--- src/rtl/seq_divider_pkg.sv ---
// Shared definitions for the sequential restoring divider: FSM encoding and default widths.
package seq_divider_pkg;

  localparam int DEF_DIVIDEND_W = 8;
  localparam int DEF_DIVISOR_W  = 4;

  typedef enum logic [1:0] {
    IDLE = 2'd0,
    RUN  = 2'd1,
    FIN  = 2'd2
  } div_state_e;

endpackage : seq_divider_pkg

--- src/rtl/seq_divider_div_step.sv ---
// One restoring-division iteration: shift the next dividend bit into the partial
// remainder, subtract the divisor when it fits, and emit the quotient bit.
module div_step
  import seq_divider_pkg::*;
#(
  parameter int DIVISOR_W = DEF_DIVISOR_W
) (
  input  logic [DIVISOR_W:0]   p_i,
  input  logic                 bit_i,
  input  logic [DIVISOR_W-1:0] divisor_i,
  output logic [DIVISOR_W:0]   p_o,
  output logic                 q_o
);

  logic [DIVISOR_W:0] t;
  logic [DIVISOR_W:0] diff;

  always_comb begin
    t    = {p_i[DIVISOR_W-1:0], bit_i};
    diff = t - {1'b0, divisor_i};
    // A set MSB of P means the true shifted value already exceeds any divisor.
    q_o  = p_i[DIVISOR_W] | (t >= {1'b0, divisor_i});
    p_o  = q_o ? diff : t;
  end

endmodule : div_step

--- src/rtl/seq_divider.sv ---
// Sequential restoring divider: one quotient bit per clock, start/busy/done handshake,
// fixed DIVIDEND_W+1 cycle latency from accepted start to done.
module seq_divider
  import seq_divider_pkg::*;
#(
  parameter int DIVIDEND_W = DEF_DIVIDEND_W,
  parameter int DIVISOR_W  = DEF_DIVISOR_W
) (
  input  logic                  clk,
  input  logic                  rst_n,
  input  logic                  start,
  input  logic [DIVIDEND_W-1:0] dividend,
  input  logic [DIVISOR_W-1:0]  divisor,
  output logic                  busy,
  output logic                  done,
  output logic [DIVIDEND_W-1:0] quotient,
  output logic [DIVISOR_W-1:0]  remainder,
  output logic                  div_zero
);

  localparam int CNT_W = $clog2(DIVIDEND_W);

  div_state_e            state_q, state_d;
  logic [CNT_W-1:0]      cnt_q, cnt_d;
  logic                  done_q, done_d;
  logic [DIVIDEND_W-1:0] quotient_q, quotient_d;
  logic [DIVISOR_W-1:0]  remainder_q, remainder_d;
  logic                  div_zero_q, div_zero_d;

  logic [DIVIDEND_W-1:0] dvd_q, dvd_d;
  logic [DIVISOR_W-1:0]  dvs_q, dvs_d;
  logic [DIVISOR_W:0]    p_q, p_d;
  logic [DIVIDEND_W-1:0] quo_q, quo_d;

  logic [DIVISOR_W:0]    step_p;
  logic                  step_q;

  div_step #(
    .DIVISOR_W (DIVISOR_W)
  ) u_step (
    .p_i       (p_q),
    .bit_i     (dvd_q[DIVIDEND_W-1]),
    .divisor_i (dvs_q),
    .p_o       (step_p),
    .q_o       (step_q)
  );

  always_comb begin
    state_d     = state_q;
    cnt_d       = cnt_q;
    done_d      = 1'b0;
    quotient_d  = quotient_q;
    remainder_d = remainder_q;
    div_zero_d  = div_zero_q;
    dvd_d       = dvd_q;
    dvs_d       = dvs_q;
    p_d         = p_q;
    quo_d       = quo_q;

    unique case (state_q)
      IDLE: begin
        if (start) begin
          dvd_d   = dividend;
          dvs_d   = divisor;
          p_d     = '0;
          quo_d   = '0;
          cnt_d   = CNT_W'(DIVIDEND_W - 1);
          state_d = RUN;
        end
      end

      RUN: begin
        dvd_d = {dvd_q[DIVIDEND_W-2:0], 1'b0};
        p_d   = step_p;
        quo_d = {quo_q[DIVIDEND_W-2:0], step_q};
        if (cnt_q == '0) begin
          // Results land in the output registers on the same edge that enters FIN,
          // so they are already valid while done is high.
          state_d = FIN;
          done_d  = 1'b1;
          if (dvs_q == '0) begin
            quotient_d  = '1;
            remainder_d = '0;
            div_zero_d  = 1'b1;
          end else begin
            quotient_d  = {quo_q[DIVIDEND_W-2:0], step_q};
            remainder_d = step_p[DIVISOR_W-1:0];
            div_zero_d  = 1'b0;
          end
        end else begin
          cnt_d = cnt_q - CNT_W'(1);
        end
      end

      FIN: begin
        state_d = IDLE;
      end

      default: begin
        state_d = IDLE;
      end
    endcase
  end

  // Control and result registers
  always_ff @(posedge clk or negedge rst_n) begin
    if (!rst_n) begin
      state_q     <= IDLE;
      cnt_q       <= '0;
      done_q      <= 1'b0;
      quotient_q  <= '0;
      remainder_q <= '0;
      div_zero_q  <= 1'b0;
    end else begin
      state_q     <= state_d;
      cnt_q       <= cnt_d;
      done_q      <= done_d;
      quotient_q  <= quotient_d;
      remainder_q <= remainder_d;
      div_zero_q  <= div_zero_d;
    end
  end

  // Working datapath registers
  always_ff @(posedge clk) begin
    dvd_q <= dvd_d;
    dvs_q <= dvs_d;
    p_q   <= p_d;
    quo_q <= quo_d;
  end

  assign busy      = (state_q != IDLE);
  assign done      = done_q;
  assign quotient  = quotient_q;
  assign remainder = remainder_q;
  assign div_zero  = div_zero_q;

endmodule : seq_divider
--- config.mk ---
export PLATFORM = asap7
export DESIGN_NAME = seq_divider
export DESIGN_NICKNAME = d
export VERILOG_FILES = /design/src/rtl/seq_divider_pkg.sv /design/src/rtl/seq_divider_div_step.sv /design/src/rtl/seq_divider.sv
export SDC_FILE = /design/constraint.sdc
export NUM_CORES = 1
export LEC_CHECK = 0
export BUFFER_PORTS_ARGS = -buffer_cell BUFx2_ASAP7_75t_R
export CORE_MARGIN = 1
export CORE_UTILIZATION = 30
export CORNER = WC
export CTS_BUF_LIST = BUFx8_ASAP7_75t_R
export DETAILED_ROUTE_END_ITERATION = 6
export PLACE_DENSITY_LB_ADDON = 0.2
export REMOVE_ABC_BUFFERS = 1
export SYNTH_ARGS = -nofsm -noshare
export SYNTH_HDL_FRONTEND = slang
export SYNTH_SLANG_ARGS = --single-unit
--- constraint.sdc ---
# times in ps, capacitances in fF
create_clock -name clk -period 690 [get_ports clk]
set_clock_uncertainty 5 [all_clocks]
set_input_delay 138 -clock clk [delete_from_list [all_inputs] [get_ports clk]]
set_output_delay 138 -clock clk [all_outputs]
set_load 3 [all_outputs]
* Yosys cells after proc, flatten, opt, wreduce, memory -nomap -nowiden *
Cells that the tools add are included.

operators by class
  add/subtract/negate cells = 2
  magnitude comparators = 1
  equal/unequal tests = 4
  muxes and demuxes = 18
  bitwise operators = 1
  reductions and logical operators = 10

operators by type and width
  kind                   count
  $mux W8                2
  $pmux W8 S2            1
  $pmux W7 S2            1
  $mux W5                2
  $pmux W5 S2            1
  $reduce_and A2 Y1      4
  $mux W7                1
  $mux W3                2
  $ne A2 B2 Y1 const B   3
  $pmux W3 S2            1
  $ge A5 B4 Y1           1
  $sub A5 B4 Y5          1
  $logic_not A4 Y1       1
  $mux W2                2
  $mux W4                1
  $pmux W2 S2            1
  $reduce_bool A2 Y1     2
  $logic_not A3 Y1       1
  $mux W1                3
  $reduce_and A3 Y1      1
  $sub A3 B1 Y3 const B  1
  $eq A2 B1 Y1 const B   1
  $logic_not A2 Y1       1
  $or A1 B1 Y1           1

word-level totals
  bits in registers = 43
  input bits = 15

* Longest topological paths before layout *
Gate-level depths: netlist of run 1.

  depth after elaboration = 4
  mapped depth = 9
  mapped depth without buffers = 8

* Modules after synthesis *
From an unflattened synthesis of run 1, not the netlist that was laid out.

unflattened totals
  cells, all modules = 228
  area, all modules = 31.507 µm²

by module, submodules not included
  module       instances  cells an instance  area each (µm²)
  seq_divider  1          182                26.740
  div_step     1          46                 4.768

* Worst setup path after synthesis of run 1 *
Ideal clock, no wire load.

  kind = register -> register
  from = register dvs_q[0]
  to = register p_q[4]
  library setup time = 27.6 ps
  data arrival time = 391.3 ps
  data required time = 657.4 ps
  slack = 266.2 ps
  stages on the path, launching flop included = 10
  buffers on the path = 1
  cell sequence = DFFHQNx1 -> INVx1 -> AND2x2 -> FAx1 -> MAJx2 -> MAJx2 -> AOI211x1 -> AO21x1 -> AO32x1 -> BUFx2

between the ends
  cells in the longest elaborated chain, start to end = 4

ends and longest elaborated chain
  element                 RTL line                    source
  from (decl)             seq_divider.sv:31           logic [DIVISOR_W-1:0] dvs_q, dvs_d;
  from (signal assigned)  seq_divider.sv:127          dvs_q <= dvs_d;
  $ge A5 B4 Y1            seq_divider_div_step.sv:22  q_o = p_i[DIVISOR_W] | (t >= {1'b0, divisor_i});
  $or A1 B1 Y1            seq_divider_div_step.sv:22
  $mux W5 (*)             seq_divider_div_step.sv:23  p_o = q_o ? diff : t;
  $pmux W5 S2 (*)         seq_divider.sv:60           unique case (state_q)
  to (signal assigned)    seq_divider.sv:128          p_q <= p_d;
  to (decl)               seq_divider.sv:32           logic [DIVISOR_W:0] p_q, p_d;

Every way passes the cells marked *; elsewhere a longest branch is shown, timed or not.
A chain may end at the register's enable or synchronous reset.

* Worst setup path in the final report of run 1 *
  from = register state_q[0]
  to = register div_zero_q (netlist: div_zero)

between the ends
  cells in the longest elaborated chain, start to end = 2

ends and longest elaborated chain
  element                      RTL line            source
  from (decl)                  seq_divider.sv:23   div_state_e state_q, state_d;
  from (signal assigned)       seq_divider.sv:115  state_q <= state_d;
  $eq A2 B1 Y1                 seq_divider.sv:60
  $reduce_and A2 Y1 (no line)  -
  to (signal assigned)         seq_divider.sv:120  div_zero_q <= div_zero_d;
  to (decl)                    seq_divider.sv:28   logic div_zero_q, div_zero_d;

Every way passes these cells.

==> run_results.csv, run 1 <==
group,metric,value,unit
clocking,clkSinkCount,43,
detailed_routing,post-route-drc-count,0,
layout,layout_commonest_cell,"BUFx2",
setup_path,worstPathRequired,724,ps
floorplan,ioPinCount,30,
layout,final_nets,254,
timing,holdWs,72.6,ps
setup_path,cp_slowest_cell,"NAND2x1",
layout,area_delta_synth_final,18.8,%
power_and_ir_drop,power.leakage,316,nW
placement,hpwl,367,µm
power_and_ir_drop,ir_worst_vdd,1940,µV
layout,drive_gt1_share,30.1,%
floorplan,core_area,95.0,µm²
setup_path,crit_path_end_kind,"flip-flop",
clocking,clkSlewWorstSetupHoldPaths,23,ps
layout,final_cell_mix,"BUFx2, INVx1, DFFHQNx1, DFFASRHQNx1, TIEHIx1",
synthesis,ys_seq_area_share,49.2,%
layout,design_area,34.3,µm²
floorplan,start_util,30.4,%
power_and_ir_drop,netSwitchingPower,0.000126,W
setup_path,cp_common_cell,"INVx1",
setup_path,cp_cell_sequence,"INVx1 -> AND2x2 -> NAND2x1 -> INVx2 -> AND2x4 -> INVx1 -> OA21x2",
detailed_routing,routed_wl,479,µm
clocking,cts_buffers,5,
grt,grtUsagem4,1.89,%
synthesis,ys_seq_elements,43,
synthesis,synth_largest_area_cell,"DFFASRHQNx1",
grt,m3_usage,8.04,%
power_and_ir_drop,seq_power_share,39.7,%
timing,tns,0,ps
detailed_routing,drt_iter0_drc,39,
grt,grt_max_degree,20,
placement,pre_cts_slack,155,ps
run,maxCapViolCount,0,
timing,worst_slew_pin_slew,218,ps
detailed_routing,wire_per_inst,1.54,µm
timing,finalSetupViolations,0,
setup_path,startpoint_type,"flip-flop",
setup_path,critPathKind,"reg -> reg",
timing,setup_slack,155,ps
clocking,clock_latency,68,ps
synthesis,synth_warnings,1,
clocking,root_buffer,"BUFx8",
placement,place_area,33.1,µm²
placement,dp_cells,303,
floorplan,num_rows,36,
setup_path,rrSetupSlack,155,ps
clocking,htreeDepth,2,
timing,fmax,1870,MHz
clocking,postCtsSetupBuffers,0,
power_and_ir_drop,intPower,0.000204,W
grt,grt_pass1_wl,798,µm
placement,place_congestion,0.529,
setup_path,crit_fanout,12,
setup_path,crit_arrival,569,ps
power_and_ir_drop,clkPwrFrac,12.9,%
synthesis,synthesis.area,28.9,µm²
grt,grt.m2_usage,10.5,%
layout,final_cells,311,
clocking,cts_tree,"built",
timing,period_share,77.5,%
setup_path,slowest_delay,99,ps
grt,overflow,0,
floorplan,dieArea,140,µm²
synthesis,postSynthCellCount,194,
detailed_routing,ant_nets,0,
clocking,cts.path.max_buffers,2,
synthesis,synth_top_cell_area_share,24.9,%
detailed_routing,firstDrtPassIters,3,
detailed_routing,dr_total_vias,1830,
floorplan,die_y,11.8,µm
synthesis,avgSynthCellArea,0.149,µm²
setup_path,critical_path.top_delay_family,"simple AND/OR/NAND/NOR gates",
timing,slew_viol_final,0,
clocking,postCtsResizedCells,0,
timing,fin_crit,535,ps
timing,hold_violations,0,
grt,grt_pass1_vias,1714,
floorplan,die_w,11.8,µm
detailed_routing,avgViaCountPerCell,5.88,
grt,top_usage_layer,"M2",
power_and_ir_drop,switching_share,38.1,%
clocking,holdBufCountCts,0,
power_and_ir_drop,combPwrFrac,47.4,%
timing,rsz0062_at_grt,"false",
grt,grt_use_total,4.48,%
timing,slew_headroom,31.8,%
synthesis,yosysUniqueCellTypes,31,
placement,io_buffer_count,29,
outcome,outcome,"complete, no violations",
min_path,hold_path_class,"reg -> reg",
synthesis,synthTopCellsByArea,"DFFASRHQNx1, DFFHQNx1, OAI22x1, INVx1, AOI21x1",
power_and_ir_drop,power_density,9630,nW/µm²
setup_path,path_buf_inv,3,
layout,diodes,0,
## kinds of logic (layout without fill, tap and decap cells)
logic type / Yosys count / after routing / share of synthesized area (%)
fa+ha+maj: 3 / 3 / 1.62
simple gates: 32 / 32 / 10.3
compound gates: 68 / 68 / 28.6
flops: 43 / 43 / 49.2
other cells: 1 / 19 / 0.151
xor+xnor: 4 / 4 / 2.27
buf+inv: 43 / 70 / 7.87
## cells in the mapped netlist
cell type and number:
AND2x4 1, OA21x2 6, NOR3x1 1, OAI22x1 10, OR2x2 2, OR4x1 2, AO32x1 6, MAJx2 2
OA211x2 9, BUFx3 2, INVx1 29, OAI21x1 2, DFFHQNx1 24, BUFx2 9, XNOR2x2 1, AND4x1 1
AO31x2 1, INVx2 3, NAND2x1 13, TIEHIx1 1, DFFASRHQNx1 19, AO21x1 12, AND3x1 5, XNOR2x1 1
AO22x1 3, XOR2x2 2, AOI211x1 2, FAx1 1, AOI22x1 7, AOI21x1 10, AND2x2 7
## final timing paths
check	from	to	cells after the start
setup reg to reg	state_q[0]	div_zero	7
min in group asynchronous	rst_n	cnt_q[0]	1
hold reg to reg	dvd_q[4]	dvd_q[4]	1
setup / recovery	state_q[0]	div_zero	7
max in group asynchronous	rst_n	quotient[0]	1
hold / removal	dvd_q[4]	dvd_q[4]	1
## state kept, by name (all words and copies together), names as in the netlist
| signal | cells |
|---|---|
| dvs_q | 4 |
| quo_q | 7 |
| dvd_q | 8 |
| remainder | 4 |
| done | 1 |
| div_zero | 1 |
| p_q | 5 |
| cnt_q | 3 |
| state_q | 2 |
| quotient | 8 |
## metrics by stage
| stage | power, W | utilization (%) |
|---|---|---|
| after global placement | 0.000291 | 34.9 |
| after CTS | 0.000333 | 36.1 |
| after global routing | 0.000344 | 36.1 |
| after detailed placement | 0.000291 | 34.9 |
| final | 0.000330 | 36.1 |
| after floorplan | 0.000263 | - |
## area by class of cell
cell class                 count  area, µm²
inverter                      32       1.44
multi-input combinational    107       12.4
timing repair buffer          30       2.19
tap                           72       2.10
sequential                    43       14.2
tie                           19      0.831
clock inverter                 2      0.131
fill                         458       60.7
clock buffer                   6       1.05
## power groups by stage
stage	logic (W)	clock network, W	registers [W]
5_1_grt	0.000166	0.0000452	0.000133
2_1_floorplan	0.000133	0	0.000129
4_1_cts	0.000158	0.0000435	0.000131
3_3_place_gp	0.000158	0	0.000133
6_report	0.000157	0.0000427	0.000131
3_5_place_dp	0.000158	0	0.000133
## layer usage
metal  vias up  wire, µm  part of all wire, %
M5           0        16                  3.3
M4          21        36                  7.5
M1         728         -                    -
M2        1015       215                   45
M6           0         0                    0
M3          66       210                   44
M7           -         0                    0
No activity file was read; power rests on OpenSTA's default activity.
==> run 2, diff against run 1 <==
Clock period 690 ps to 490 ps, I/O delays scaled along.
==> run 2 against run 1 <==
  * Core utilization grew 0.49 points
  * Combinational power rose by 43%
  * Flip-flop and latch count unchanged
  * Largest power group unchanged
==> run_results.csv, run 2 (same netlist as run 1, synthesis figures left out) <==
group,metric,value,unit
clocking,postCtsResizedCells,0,
floorplan,core_area,95.0,µm²
floorplan,die_w,11.8,µm
setup_path,crit_path_end_kind,"flip-flop",
setup_path,rrSetupSlack,58,ps
detailed_routing,drt_iter0_drc,41,
grt,overflow,0,
timing,tns,0,ps
floorplan,num_rows,36,
clocking,htreeDepth,2,
layout,area_delta_synth_final,20.4,%
detailed_routing,dr_total_vias,1887,
clocking,root_buffer,"BUFx8",
clocking,postCtsSetupBuffers,0,
detailed_routing,ant_nets,0,
power_and_ir_drop,power.leakage,321,nW
clocking,cts_tree,"built",
setup_path,crit_fanout,10,
timing,slew_viol_final,0,
layout,layout_commonest_cell,"BUFx2",
setup_path,cp_common_cell,"INVx1",
timing,worst_slew_pin_slew,163,ps
layout,final_nets,257,
setup_path,cp_slowest_cell,"DFFASRHQNx1",
layout,final_cell_mix,"BUFx2, INVx1, DFFHQNx1, DFFASRHQNx1, TIEHIx1",
floorplan,ioPinCount,30,
floorplan,die_y,11.8,µm
placement,io_buffer_count,29,
clocking,holdBufCountCts,0,
timing,period_share,88.2,%
timing,hold_violations,0,
grt,grt_max_degree,21,
layout,diodes,0,
power_and_ir_drop,power_density,13400,nW/µm²
min_path,hold_path_class,"in -> async",
run,maxCapViolCount,0,
placement,hpwl,380,µm
layout,final_cells,314,
grt,grt_pass1_vias,1801,
detailed_routing,wire_per_inst,1.59,µm
placement,place_congestion,0.562,
outcome,outcome,"complete, no violations",
setup_path,worstPathRequired,525,ps
timing,fmax,2310,MHz
setup_path,slowest_delay,100,ps
detailed_routing,routed_wl,500,µm
setup_path,startpoint_type,"flip-flop",
power_and_ir_drop,p_total,0.000467,W
layout,drive_gt1_share,31.0,%
detailed_routing,avgViaCountPerCell,6.01,
grt,grt_pass1_wl,834,µm
placement,dp_cells,306,
clocking,clkSinkCount,43,
floorplan,start_util,30.4,%
floorplan,dieArea,140,µm²
clocking,cts.path.max_buffers,2,
timing,finalSetupViolations,0,
grt,grt_use_total,4.73,%
setup_path,crit_arrival,467,ps
timing,rsz0062_at_grt,"false",
timing,slew_headroom,49.0,%
clocking,clock_latency,70,ps
clocking,clkSlewWorstSetupHoldPaths,27,ps
detailed_routing,firstDrtPassIters,2,
detailed_routing,post-route-drc-count,0,
clocking,cts_buffers,5,
timing,fin_crit,432,ps
setup_path,critPathKind,"reg -> reg",
power_and_ir_drop,ir_worst_vdd,2510,µV
setup_path,cp_cell_sequence,"INVx1 -> AND2x2 -> NAND2x1 -> INVx2 -> AND2x4 -> INVx1 -> OA21x2",
run 2: metrics by stage:
stage	instance area (µm²)	hold WS, ps	setup WS [ps]	util [%]
3_3_place_gp	33.4	71.1	70.4	35.2
6_report	34.8	38.8	58.0	36.6
2_1_floorplan	28.8	64.8	4.71	-
3_5_place_dp	33.4	71.7	62.4	35.2
4_1_cts	34.8	41.8	56.9	36.6
5_1_grt	34.8	43.5	39.4	36.6
run 2: cell type report:
| class | instances | area (µm²) |
|---|---|---|
| fillers | 485 | 60.2 |
| flip-flops and latches | 43 | 14.2 |
| multi-input cells | 107 | 12.4 |
| repair buffers | 33 | 2.48 |
| well taps | 72 | 2.10 |
| inverters | 32 | 1.44 |
| clock buffers | 5 | 0.875 |
| tie cells | 19 | 0.831 |
| clock inverters | 3 | 0.481 |
run 2: layer usage:
layer | up-vias | routed length [µm] | global-route usage, %
M5 | 0 | 19 | 2.02
M2 | 1046 | 220 | 11.1
M6 | 0 | 0 | 0
M4 | 20 | 37 | 1.72
M1 | 735 | - | -
M3 | 86 | 222 | 8.53
M7 | - | 0 | 0
run 2: where the power goes:
group	internal, W	switching, W	leakage, nW
Sequential	0.000149	0.0000342	119
Clock	0.0000299	0.0000303	20.9
Combinational	0.000107	0.000117	182
Total	0.000286	0.000182	321
run 2: final timing paths:
| kind | start | to | depth (start not counted) |
|---|---|---|---|
| max | state_q[0] | div_zero | 7 |
| min | rst_n | state_q[0] | 1 |
| max reg2reg | state_q[0] | div_zero | 7 |
| min reg2reg | dvd_q[6] | dvd_q[6] | 1 |
| max in group asynchronous | rst_n | div_zero | 1 |
| min in group clk | dividend[0] | dvd_q[0] | 2 |
run 2: worst max-delay path, delay by kind of cell (launching register included):
| family | cells | cell delay (ps) |
|---|---|---|
| AND/OR/NAND/NOR | 3 | 142 |
| AO/OA/AOI/OAI | 1 | 37 |
| flip-flops | 1 | 100 |
| buffers and inverters | 3 | 115 |
==> run 3, diff against run 2 <==
Settings changed: RECOVER_POWER set to 50.
==> run 3 against run 2 <==
  * Via count is the same
  * Routed wire length is the same
  * Total power is essentially flat
  * Count of clock-buffer cells in the layout is the same
  * Die area is the same
  * Critical path depth is the same
  * Combinational power is essentially flat
==> run_results.csv, run 3 (same netlist as run 1, synthesis figures left out) <==
group,metric,value,unit
outcome,outcome,"complete, no violations",
placement,place_congestion,0.562,
floorplan,num_rows,36,
grt,grt_pass1_wl,834,µm
timing,rsz0062_at_grt,"false",
run,maxCapViolCount,0,
setup_path,startpoint_type,"flip-flop",
setup_path,cp_num_cells,7,
setup_path,crit_arrival,482,ps
setup_path,r2r_cells,7,
power_and_ir_drop,clkPwrFrac,12.9,%
detailed_routing,dr_total_vias,1887,
setup_path,cp_cell_sequence,"INVx1 -> AND2x2 -> NAND2x1 -> INVx1 -> AND2x4 -> INVx1 -> OA21x2",
setup_path,critPathKind,"reg -> reg",
detailed_routing,ant_nets,0,
power_and_ir_drop,p_total,0.000467,W
placement,io_buffer_count,29,
power_and_ir_drop,power_density,13400,nW/µm²
layout,final_nets,257,
floorplan,die_w,11.8,µm
timing,tns,0,ps
detailed_routing,post-route-drc-count,0,
layout,layout_commonest_cell,"BUFx2",
timing,slew_viol_final,0,
clocking,postCtsSetupBuffers,0,
power_and_ir_drop,switching_share,38.8,%
timing,fmax,2230,MHz
placement,pre_cts_slack,62.4,ps
detailed_routing,drt_iter0_drc,41,
grt,grt_use_total,4.73,%
setup_path,rrSetupSlack,42,ps
timing,finalSetupViolations,0,
setup_path,critical_path.top_delay_family,"simple AND/OR/NAND/NOR gates",
clocking,holdBufCountCts,0,
clocking,clkSlewWorstSetupHoldPaths,27,ps
clocking,clkSinkCount,43,
timing,slew_headroom,49.0,%
layout,multi_input_area,12.4,µm²
grt,grt_max_degree,21,
layout,diodes,0,
detailed_routing,routed_wl,500,µm
layout,design_area,34.8,µm²
clocking,postCtsResizedCells,0,
power_and_ir_drop,intPower,0.000286,W
clocking,cts_buffers,5,
setup_path,cp_common_cell,"INVx1",
floorplan,start_util,30.4,%
grt,overflow,0,
min_path,hold_path_class,"in -> async",
detailed_routing,firstDrtPassIters,2,
clocking,clock_latency,70,ps
clocking,cts_tree,"built",
timing,setup_slack,42.4,ps
timing,hold_violations,0,
power_and_ir_drop,seq_power_share,39.1,%
power_and_ir_drop,combPwrFrac,48.0,%
layout,drive_gt1_share,30.6,%
floorplan,ioPinCount,30,
setup_path,worstPathRequired,525,ps
clocking,cts.path.max_buffers,2,
setup_path,crit_fanout,10,
power_and_ir_drop,netSwitchingPower,0.000182,W
setup_path,crit_path_end_kind,"flip-flop",
layout,area_delta_synth_final,20.3,%
layout,nFillCells,486,
power_and_ir_drop,power.leakage,321,nW
layout,final_cell_mix,"BUFx2, INVx1, DFFHQNx1, DFFASRHQNx1, TIEHIx1",
setup_path,slowest_delay,100,ps
clocking,root_buffer,"BUFx8",
setup_path,path_buf_inv,3,
floorplan,dieArea,140,µm²
placement,place_area,33.4,µm²
timing,fin_crit,448,ps
power_and_ir_drop,ir_worst_vdd,2510,µV
floorplan,core_area,95.0,µm²
grt,grt_pass1_vias,1801,
detailed_routing,avgViaCountPerCell,6.01,
setup_path,cp_slowest_cell,"DFFASRHQNx1",
detailed_routing,wire_per_inst,1.59,µm
placement,hpwl,380,µm
clocking,htreeDepth,2,
timing,period_share,91.3,%
timing,worst_slew_pin_slew,163,ps
layout,regArea,14.2,µm²
floorplan,die_y,11.8,µm
## run 3: cell types whose count changed in the layout (fill, tap and decap cells not counted)
cell,change
INVx2,-1
INVx1,+1
## run 3: final timing paths
| path | to | start |
|---|---|---|
| setup / recovery | div_zero | state_q[0] |
| hold / removal | state_q[0] | rst_n |
| setup reg to reg | div_zero | state_q[0] |
| hold reg to reg | dvd_q[6] | dvd_q[6] |
| max in group asynchronous | div_zero | rst_n |
| min in group clk | dvd_q[0] | dividend[0] |
## run 3: layout make-up
cell class                 instances  area share (%)
sequential                        43            40.9
multi-input combinational        107            35.6
timing repair buffer              33            7.13
tap                               72            6.04
inverter                          32            4.11
clock buffer                       5            2.52
tie                               19            2.39
clock inverter                     3            1.38
## run 3: routing by layer
layer  track usage, %  wire [µm]  up-vias
M1                  -          -      735
M5               2.02         19        0
M7                  0          0        -
M4               1.72         37       20
M6                  0          0        0
M2               11.1        220     1046
M3               8.53        222       86
## run 3: power by group through the flow
stage | registers [W] | logic [W] | clock network (W)
detailed placement | 0.000186 | 0.000225 | 0
floorplan | 0.000182 | 0.000188 | 0
global route | 0.000186 | 0.000237 | 0.0000641
CTS | 0.000183 | 0.000226 | 0.0000616
finish | 0.000183 | 0.000224 | 0.0000602
global placement | 0.000185 | 0.000227 | 0
## run 3: metrics by stage
step	std cells	util, %	hold WS [ps]
after floorplan	201	-	64.8
after global placement	306	35.2	71.1
after detailed placement	306	35.2	71.7
after CTS	314	36.6	41.8
after global routing	314	36.6	43.5
final	314	36.6	38.8
